$ cat config.mk
export PLATFORM = asap7
export DESIGN_NAME = gtech_rr_arb4
export DESIGN_NICKNAME = d
export VERILOG_FILES = /design/src/rtl/gtech_rr_arb4.sv
export SDC_FILE = /design/constraint.sdc
export NUM_CORES = 1
export LEC_CHECK = 0
export ABC_AREA = 1
export BUFFER_PORTS_ARGS = -buffer_cell BUFx2_ASAP7_75t_R
export CAP_MARGIN = 25
export CORE_ASPECT_RATIO = 1.25
export CORE_MARGIN = 1.2
export CORE_UTILIZATION = 60
export CORNER = TC
export CTS_BUF_LIST = BUFx8_ASAP7_75t_R
export CTS_CLUSTER_SIZE = 24
export DETAILED_ROUTE_END_ITERATION = 6
export PLACE_DENSITY_LB_ADDON = 0.12
export SYNTH_ARGS = -nofsm -noshare
export SYNTH_HDL_FRONTEND = slang
export SYNTH_SLANG_ARGS = --single-unit
$ cat constraint.sdc
# times in ps, capacitances in fF
create_clock -name CP -period 540 [get_ports CP]
set_input_delay 135 -clock CP [delete_from_list [all_inputs] [get_ports CP]]
set_output_delay 135 -clock CP [all_outputs]
set_load 1 [all_outputs]
$ cat src/rtl/gtech_rr_arb4.sv
// gtech_rr_arb4: four-requester round-robin arbiter with a registered one-hot
// grant, hold-while-requested ownership, optional forced release after
// MAX_HOLD cycles, and a mandatory dead cycle between two owners.
//
// Optional build macro GTECH_RR_ARB4_PRIO0_EN adds the PRIO0 input. While it is
// high, requester 0 wins every IDLE arbitration it takes part in. Other
// waiters cannot preempt requester 0 while PRIO0 is high. REQ[0] counts as
// a preempting waiter only while PRIO0 is high.
//
// Handshake: REQ[i] is a level request held until the requester is done.
// Requester i owns the resource for every cycle in which GNT[i]=1. Dropping
// REQ[i] releases ownership at the next CP edge. A new owner is never granted
// on the edge that releases the previous one.
//
// dbg_state exposes the FSM state (0 = IDLE, 1 = OWN) for checkers.
module gtech_rr_arb4 #(
  parameter int CNT_W    = 8,
  parameter int MAX_HOLD = 16
) (
  input  logic       CP,
  input  logic       CD,
  input  logic [3:0] REQ,
`ifdef GTECH_RR_ARB4_PRIO0_EN
  input  logic       PRIO0,
`endif
  output logic [3:0] GNT,
  output logic [1:0] GNT_ID,
  output logic       BUSY,
  output logic       ALL_REQ,
  output logic       PREEMPT,
  output logic       dbg_state
);

  typedef enum logic {
    IDLE = 1'b0,
    OWN  = 1'b1
  } state_t;

  localparam logic [CNT_W-1:0] MAX_HC = CNT_W'(MAX_HOLD);

  state_t           state;
  logic [1:0]       ptr;
  logic [CNT_W-1:0] hcnt;

  logic [1:0]       win;
  logic [3:0]       win_oh;
  logic             found;
  logic [1:0]       idx;
  logic [3:0]       waiters;
  logic             hold_done;
  logic             preempt_hit;

  assign ALL_REQ   = REQ[0] & REQ[1] & REQ[2] & REQ[3];
  assign dbg_state = (state == OWN);

  // Winner: first set request searching ptr, ptr+1, ... modulo 4
  always_comb begin
    win   = 2'd0;
    found = 1'b0;
    idx   = 2'd0;
    for (int k = 0; k < 4; k++) begin
      idx = ptr + 2'(k);
      if (!found && REQ[idx]) begin
        win   = idx;
        found = 1'b1;
      end
    end
`ifdef GTECH_RR_ARB4_PRIO0_EN
    if (PRIO0 && REQ[0]) begin
      win = 2'd0;
    end
`endif
    win_oh = 4'b0001 << win;
  end

  // Requesters other than the current owner that may force a release
  always_comb begin
    waiters = REQ & ~(4'b0001 << GNT_ID);
`ifdef GTECH_RR_ARB4_PRIO0_EN
    if (!PRIO0) begin
      waiters[0] = 1'b0;
    end
    if (PRIO0 && (GNT_ID == 2'd0)) begin
      waiters = 4'b0000;
    end
`endif
  end

  // MAX_HOLD of zero disables forced release entirely
  generate
    if (MAX_HOLD == 0) begin : g_no_hold_limit
      assign hold_done = 1'b0;
    end else begin : g_hold_limit
      assign hold_done = (hcnt >= MAX_HC);
    end
  endgenerate

  assign preempt_hit = hold_done && (waiters != 4'b0000);

  // Arbitration FSM with registered grant, owner id, busy and preempt pulse
  always_ff @(posedge CP or negedge CD) begin
    if (!CD) begin
      state   <= IDLE;
      GNT     <= 4'b0000;
      GNT_ID  <= 2'd0;
      BUSY    <= 1'b0;
      PREEMPT <= 1'b0;
      ptr     <= 2'd0;
      hcnt    <= '0;
    end else begin
      PREEMPT <= 1'b0;
      case (state)
        IDLE: begin
          if (REQ != 4'b0000) begin
            GNT    <= win_oh;
            GNT_ID <= win;
            BUSY   <= 1'b1;
            hcnt   <= CNT_W'(1);
            state  <= OWN;
          end else begin
            GNT <= 4'b0000;
          end
        end
        OWN: begin
          if (!REQ[GNT_ID] || preempt_hit) begin
            // Owner dropping its request takes precedence: no preempt pulse
            PREEMPT <= REQ[GNT_ID];
            GNT     <= 4'b0000;
            BUSY    <= 1'b0;
            ptr     <= GNT_ID + 2'd1;
            hcnt    <= '0;
            state   <= IDLE;
          end else if (hcnt != {CNT_W{1'b1}}) begin
            hcnt <= hcnt + 1'b1;
          end
        end
        default: begin
          state <= IDLE;
          GNT   <= 4'b0000;
          BUSY  <= 1'b0;
        end
      endcase
    end
  end

endmodule

==> results.toml, run 1 <==
[outcome]
status = "completed"

[drt]
drt-initial-drc-count = 2
drt_pass1_iterations = 2
routedWlPerCell_um = 1.38
vias_per_cell = 5.67
via_count = 1537
route.detailed.drc = 0
ant_nets = 0
wl_um = 374

[placed_design]
gp_congestion = 0.470
dpl_cell_area_um2 = 26.6
dp_hpwl_um = 320
io_buffers = 15

[cts]
cts_tree = "done"
clk_latency_ps = 44
clkTransAtPathRegs_ps = 14
cts_buffer_depth = 2
cts_sinks = 19
post_cts_resized = 0
cts_buffers = 3
root_buffer = "BUFx8"
holdBufCountCts = 0
cts_setup_buffers = 0
htree_levels = 1

[timing]
post-route-period-util = 0.655
hold_viol = 0
max_freq_ghz = 2.83
slew_headroom = 0.504
final.setup.tns_ps = 0
period_minus_slack_ps = 354
worst_pin_slew_ps = 159
rsz0062_at_grt = "false"
drv_slew = 0
setup_viol = 0
fin_worst_skew_ps = 2.20
fin_hold_ws_ps = 56.4

[yosys]
syn_inst = 191
ys_ff_latch = 19
synth_ff_type = "DFFASRHQNx1"
yosysWarnings = 1
synth_cell_types = 32
ys_seq_area_frac = 0.297
syn_area_per_cell_um2 = 0.127
async_reset_ff_frac = 1.00
synth_area_um2 = 24.2

[layout]
final_common_cell = "NAND2x1"
fin_nets = 228
syn_to_final_growth_pct = 12.4
most-common-layout-cells = "NAND2x1 (44), OAI21x1 (27), INVx1 (21)"
drive_above_1_share = 0.213
design_area_um2 = 27.2
diodes = 0

[hold_path]
holdPathStages = 1
hp-class = "reg -> reg"
hold_start = "hcnt[2]"
worstHoldEndpoint = "hcnt[2]"

[worst_setup_path]
reg2reg_depth = 7
critPathLaunchType = "input pin"
end_kind = "primary output"
crit_type = "in -> out"
r2r_setup_slack_ps = 192
worstPathArrival_ps = 219
r2r-start = "ptr[0]"
reg2reg_to = "GNT[3]"
crit_fanout = 7
crit_required_ps = 405

[grt]
grt_max_degree = 20
grt_usage = 0.0656
grt_pass1_wl_um = 682
use_m4 = 0.0110
grt_overflow = 0
grt_pass1_vias = 1590
grtUsagem3 = 0.159
grt.m2_usage = 0.127
grt.busiest_layer = "M3"

[power]
ir_worst_vdd_mv = 4.94
p_per_area_mw_per_mm2 = 12200
p_leak_nw = 17.6

[run]
drv_cap = 0

[floorplanning]
row_count = 25
die_y_um = 9.50
chipWidth_um = 8.08
initial_core_util = 0.639
dieArea_um2 = 76.8
core-area_um2 = 37.9
pin_count = 16
-- synth_stat cells (2+ instances only) --
cell type / instances / area (um^2)
AND2x2: 4 / 0.350
AND3x1: 2 / 0.175
AO21x1: 5 / 0.437
AOI21x1: 8 / 0.933
AOI22x1: 2 / 0.292
BUFx3: 2 / 0.175
BUFx6f: 2 / 0.292
DFFASRHQNx1: 19 / 7.20
INVx1: 21 / 0.919
INVx3: 2 / 0.146
NAND2x1: 44 / 3.85
NAND2x2: 6 / 0.875
NAND3x1: 4 / 0.642
NOR2x1: 18 / 1.57
NOR2x2: 4 / 0.583
OAI21x1: 27 / 3.15
OR4x1: 2 / 0.204
XOR2x2: 5 / 0.802
-- stage by stage --
stage	total power, W	utilization	std cells	setup WS, ps
CTS	0.000335	0.718	271	187
floorplan	0.000286	-	209	213
global route	0.000348	0.718	271	179
finish	0.000333	0.718	271	186
global placement	0.000298	0.703	267	178
detailed placement	0.000302	0.703	267	176
-- cell type report --
cell class	count	area, um^2
clock inverter	1	0.0583
timing repair buffer	15	1.09
multi-input combinational	137	14.6
tie	19	0.831
clock buffer	3	0.525
inverter	27	1.46
fill	228	10.7
sequential	19	7.20
tap	50	1.46
-- how the worst max path moves through the flow --
stage / from / to / slack, ps / depth (start not counted)
5_1_grt: ptr[0] / GNT[3] / 179 / 7
2_1_floorplan: REQ[1] / GNT[2] / 213 / 10
3_5_place_dp: REQ[0] / GNT[2] / 176 / 10
3_3_place_gp: REQ[0] / GNT[3] / 178 / 10
6_report: REQ[1] / ALL_REQ / 186 / 3
4_1_cts: REQ[1] / ALL_REQ / 187 / 3
-- power by group --
group / switching (W) / internal (W)
Sequential: 0.0000242 / 0.0000520
Combinational: 0.000146 / 0.0000789
Clock: 0.0000130 / 0.0000194
-- state kept, by name, summed over array words and instances, names as in the netlist --
register and count:
hcnt 8, GNT 4, GNT_ID 2, ptr 2, BUSY 1, PREEMPT 1, dbg_state 1
-- kinds of logic after synthesis --
logic type      synth area share
compound gates             0.203
xor+xnor                  0.0397
buf+inv                   0.0981
flops                      0.297
other cells              0.00181
simple gates               0.360
-- metal layers --
metal / share of wire / routed length (um)
M5: 0.019 / 7
M6: 0 / 0
M4: 0.029 / 11
M2: 0.35 / 131
M7: 0 / 0
M3: 0.60 / 223
-- critical path, stage by stage --
cell and delay (ps):
BUFx2 28, AND4x1 35, BUFx2 20
(Power assumes the default switching activity.)
==> inputs of run 2 (changes only) <==
==> constraint.sdc (replaced) <==
# times in ps, capacitances in fF
create_clock -name CP -period 330 [get_ports CP]
set_input_delay 82.5 -clock CP [delete_from_list [all_inputs] [get_ports CP]]
set_output_delay 82.5 -clock CP [all_outputs]
set_load 1 [all_outputs]
==> run 2 against run 1 <==
Net effect:
- flip-flop and latch count unchanged
- sequential share of layout area decreased by 0.31 points
- global-route usage increased by 0.063 points
- die area unchanged
- cell area increased by 1.2%
- hold slack got worse by 11 ps
- non-clock buffer count increased by 3
- sequential power increased by 39%
- clock skew increased by 0.32 ps
- cell count increased by 1.1%
- critical path type is now reg -> reg
- critical endpoint is now hcnt[0]
- largest cell class unchanged
==> results.toml, run 2 (synthesized netlist as in run 1, its figures left out) <==
[cts]
post_cts_resized = 0
cts_sinks = 19
htree_levels = 1
cts_tree = "done"
holdBufCountCts = 0
cts_setup_buffers = 0
cts_buffers = 3
clk_latency_ps = 45
cts_buffer_depth = 2
clkTransAtPathRegs_ps = 16
root_buffer = "BUFx8"

[drt]
vias_per_cell = 5.74
route.detailed.drc = 0
route.m3.wl_um = 218
drt_pass1_iterations = 2
via_count = 1574
wl_um = 366
drt-initial-drc-count = 18
wl_m2_um = 122
routedWlPerCell_um = 1.34
ant_nets = 0
wl_m4_um = 16

[timing]
post-route-period-util = 0.891
final.setup.tns_ps = 0
worst_pin_slew_ps = 90.0
slew_headroom = 0.719
hold_viol = 0
fin_worst_skew_ps = 2.52
fin_ws_ps = 36.0
setup_viol = 0
fin_hold_ws_ps = 45.3
max_freq_ghz = 3.40
drv_slew = 0
rsz0062_at_grt = "false"
period_minus_slack_ps = 294

[floorplanning]
core-area_um2 = 37.9
pin_count = 16
initial_core_util = 0.639
dieArea_um2 = 76.8
chipWidth_um = 8.08
die_y_um = 9.50
row_count = 25

[grt]
grt_usage = 0.0663
grt_max_degree = 20
grt_pass1_wl_um = 682
grt_overflow = 0
grt_pass1_vias = 1619

[power]
ir_worst_vdd_mv = 8.14
p_per_area_mw_per_mm2 = 20000
p_leak_nw = 18.1

[placed_design]
place_ws_ps = 26.0
dp.cells = 270
gp_congestion = 0.492
io_buffers = 15
dpl_cell_area_um2 = 27.0
dp_hpwl_um = 318

[worst_setup_path]
worstPathArrival_ps = 321
end_kind = "register"
crit_fanout = 7
path_buf_inv = 1
cp_slowest_stage_delay_ps = 93
cp_common_cell = "NAND2x2"
worstPathCellList = "AND2x2 -> AOI22x1 -> NAND2x1 -> NAND2x2 -> AOI21x1 -> INVx1 -> OAI21x1 -> NAND2x2"
crit_required_ps = 357
cpLargestDelayFamily = "simple AND/OR/NAND/NOR gates"
critPathSlowestCell = "DFFASRHQNx1"
critPathLaunchType = "register"
crit_type = "reg -> reg"

[layout]
syn_to_final_growth_pct = 13.7
final_common_cell = "NAND2x1"
fin_cells = 274
design_area_um2 = 27.5
diodes = 0
largest_reg_flops = 8
regMostFlops = "hcnt"
most-common-layout-cells = "NAND2x1 (44), OAI21x1 (27), INVx1 (21)"
reg_top3 = "hcnt (8), GNT (4)"
drive_above_1_share = 0.223
fin_nets = 231

[run]
drv_cap = 0

[outcome]
status = "completed"

[hold_path]
hp-class = "in -> async"
run 2: worst paths after layout:
| kind | slack [ps] | depth (start not counted) | to | from |
|---|---|---|---|---|
| worst max-delay path | 36 | 8 | hcnt[0] | GNT_ID[1] |
| worst min-delay path | 45 | 1 | hcnt[4] | CD |
| worst max register to register | 36 | 8 | hcnt[0] | GNT_ID[1] |
| worst min register to register | 57 | 1 | hcnt[2] | hcnt[2] |
| max in group asynchronous | 261 | 1 | hcnt[1] | CD |
| min in group CP | 57 | 1 | hcnt[2] | hcnt[2] |
run 2: report_power, final:
part           switching [W]  total [W]  internal [W]
clock              0.0000221  0.0000538     0.0000317
combinational       0.000257   0.000392      0.000136
sequential         0.0000206   0.000106     0.0000850
run 2: layer usage:
metal / vias to the layer above / GRT usage / part of all wire
M1: 645 / - / -
M2: 867 / 0.124 / 0.33
M3: 53 / 0.162 / 0.60
M4: 9 / 0.00733 / 0.044
M5: 0 / 0.0215 / 0.025
M6: 0 / 0 / 0
M7: - / 0 / 0
run 2: worst reg2reg max path, stage by stage, from the launching register on:
cell,delay [ps]
DFFASRHQNx1,93
AND2x2,43
AOI22x1,18
NAND2x1,17
NAND2x2,30
AOI21x1,29
INVx1,18
OAI21x1,15
NAND2x2,14
run 2: cell type report:
cell class	instances	area, um^2
clock buffer	3	0.525
clock inverter	1	0.0583
fill	209	10.4
inverter	27	1.46
multi-input combinational	137	14.6
sequential	19	7.20
tap	50	1.46
tie	19	0.831
timing repair buffer	18	1.41
run 2: per-stage QoR:
| step | power, W | utilization |
|---|---|---|
| final | 0.000552 | 0.727 |
| after global routing | 0.000579 | 0.727 |
| after CTS | 0.000556 | 0.727 |
| after detailed placement | 0.000502 | 0.711 |
| after global placement | 0.000495 | 0.711 |
| after floorplan | 0.000468 | - |
==> inputs of run 3 (changes only) <==
--- a/config.mk
+++ b/config.mk
@@ -8,9 +8,11 @@
 export ABC_AREA = 1
 export BUFFER_PORTS_ARGS = -buffer_cell BUFx2_ASAP7_75t_R
 export CAP_MARGIN = 25
+export CELL_PAD_IN_SITES_DETAIL_PLACEMENT = 0
+export CELL_PAD_IN_SITES_GLOBAL_PLACEMENT = 1
 export CORE_ASPECT_RATIO = 1.25
 export CORE_MARGIN = 1.2
-export CORE_UTILIZATION = 60
+export CORE_UTILIZATION = 49
 export CORNER = TC
 export CTS_BUF_LIST = BUFx8_ASAP7_75t_R
 export CTS_CLUSTER_SIZE = 24
==> run 3 against run 2 <==
Net effect:
- die area up 16%
- setup slack gained 0.76 ps
- flip-flop and latch count is the same
- non-clock buffer count did not move
- combinational power about the same
- clock-buffer cell count did not move
==> results.toml, run 3 (synthesized netlist as in run 1, its figures left out) <==
[worst_setup_path]
crit_fanout = 7
worstPathArrival_ps = 320
r2r_setup_slack_ps = 37
cpLargestDelayFamily = "simple AND/OR/NAND/NOR gates"
critPathLaunchType = "register"
path_buf_inv = 1
crit_type = "reg -> reg"
cp_slowest_stage_delay_ps = 93
critPathSlowestCell = "DFFASRHQNx1"
crit_required_ps = 357
worstPathCellList = "AND2x2 -> AOI22x1 -> NAND2x1 -> NAND2x2 -> AOI21x1 -> INVx1 -> OAI21x1 -> NAND2x2"
end_kind = "register"
cp_common_cell = "NAND2x2"

[timing]
max_freq_ghz = 3.41
setup_viol = 0
worst_pin_slew_ps = 90.4
drv_slew = 0
slew_headroom = 0.718
fin_hold_ws_ps = 48.2
fin_worst_skew_ps = 1.44
period_minus_slack_ps = 293
hold_viol = 0
post-route-period-util = 0.889
rsz0062_at_grt = "false"
final.setup.tns_ps = 0

[floorplanning]
dieArea_um2 = 89.1
initial_core_util = 0.516
chipWidth_um = 8.69
pin_count = 16
row_count = 28
core-area_um2 = 46.9
die_y_um = 10.3

[hold_path]
hp-class = "in -> async"

[layout]
fillers = 283
regMostFlops = "hcnt"
drive_above_1_share = 0.219
syn_to_final_growth_pct = 14.4
final_common_cell = "NAND2x1"
diodes = 0
fin_nets = 231
largest_reg_flops = 8
reg_top3 = "hcnt (8), GNT (4)"
most-common-layout-cells = "NAND2x1 (44), OAI21x1 (27), INVx1 (22)"

[cts]
post_cts_resized = 0
cts_buffer_depth = 2
clkTransAtPathRegs_ps = 14
holdBufCountCts = 0
cts_tree = "done"
cts_setup_buffers = 0
cts_buffers = 3
clk_latency_ps = 44
root_buffer = "BUFx8"
cts_sinks = 19
htree_levels = 1

[drt]
routedWlPerCell_um = 1.34
drt-initial-drc-count = 41
via_count = 1598
wl_um = 375
ant_nets = 0
drt_pass1_iterations = 2
wl_m2_um = 133
route.m3.wl_um = 218
route.detailed.drc = 0
vias_per_cell = 5.71
wl_m4_um = 13

[outcome]
status = "completed"

[grt]
grt_overflow = 0
grt_usage = 0.0581
grt_pass1_vias = 1575
grt_max_degree = 20
grt_pass1_wl_um = 687

[run]
drv_cap = 0

[power]
p_leak_nw = 18.0
ir_worst_vdd_mv = 3.22
p_per_area_mw_per_mm2 = 19900

[placed_design]
io_buffers = 15
gp_congestion = 0.490
dp_hpwl_um = 319
run 3: metal layers:
metal | GRT usage | share of wire
M7 | 0 | 0
M6 | 0 | 0
M5 | 0.0187 | 0.024
M4 | 0.00498 | 0.035
M3 | 0.140 | 0.58
M2 | 0.115 | 0.35
run 3: path summary, 6_finish.rpt:
kind                            startpoint  endpoint  cells after the start
worst max-delay path             GNT_ID[1]   hcnt[0]                      8
worst min-delay path                    CD   hcnt[4]                      1
worst max register to register   GNT_ID[1]   hcnt[0]                      8
worst min register to register     hcnt[2]   hcnt[2]                      1
max in group asynchronous               CD    ptr[0]                      1
min in group CP                    hcnt[2]   hcnt[2]                      1
run 3: worst reg2reg max path, delay by kind of cell, from the launching register on:
| kind | cells | stage delay [ps] |
|---|---|---|
| AOI/OAI and AO/OA | 3 | 60 |
| buffers and inverters | 1 | 18 |
| DFF | 1 | 93 |
| and+or+nand+nor | 4 | 105 |
run 3: layout make-up:
cell class	count	area, um^2	area share
clock inverter	1	0.0437	0.00158
tap	56	1.63	0.0589
multi-input combinational	137	14.6	0.527
timing repair buffer	18	1.41	0.0511
clock buffer	3	0.525	0.0189
sequential	19	7.20	0.260
inverter	27	1.46	0.0526
tie	19	0.831	0.0300
run 3: per-stage QoR:
| step | instance area [um^2] | instances | utilization | worst slack (ps) | total power, W |
|---|---|---|---|---|---|
| after CTS | 27.7 | 280 | 0.590 | 37.8 | 0.000555 |
| after detailed placement | 27.1 | 276 | 0.578 | 25.5 | 0.000503 |
| after floorplan | 25.0 | 209 | - | 55.1 | 0.000468 |
| after global routing | 27.7 | 280 | 0.590 | 22.9 | 0.000579 |
| after global placement | 27.1 | 276 | 0.578 | 30.3 | 0.000497 |
| final | 27.7 | 280 | 0.590 | 36.8 | 0.000551 |
run 3: report_power, final:
part	switching (W)	internal [W]	total [W]
clock network	0.0000213	0.0000315	0.0000528
logic	0.000257	0.000136	0.000393
registers	0.0000204	0.0000851	0.000105
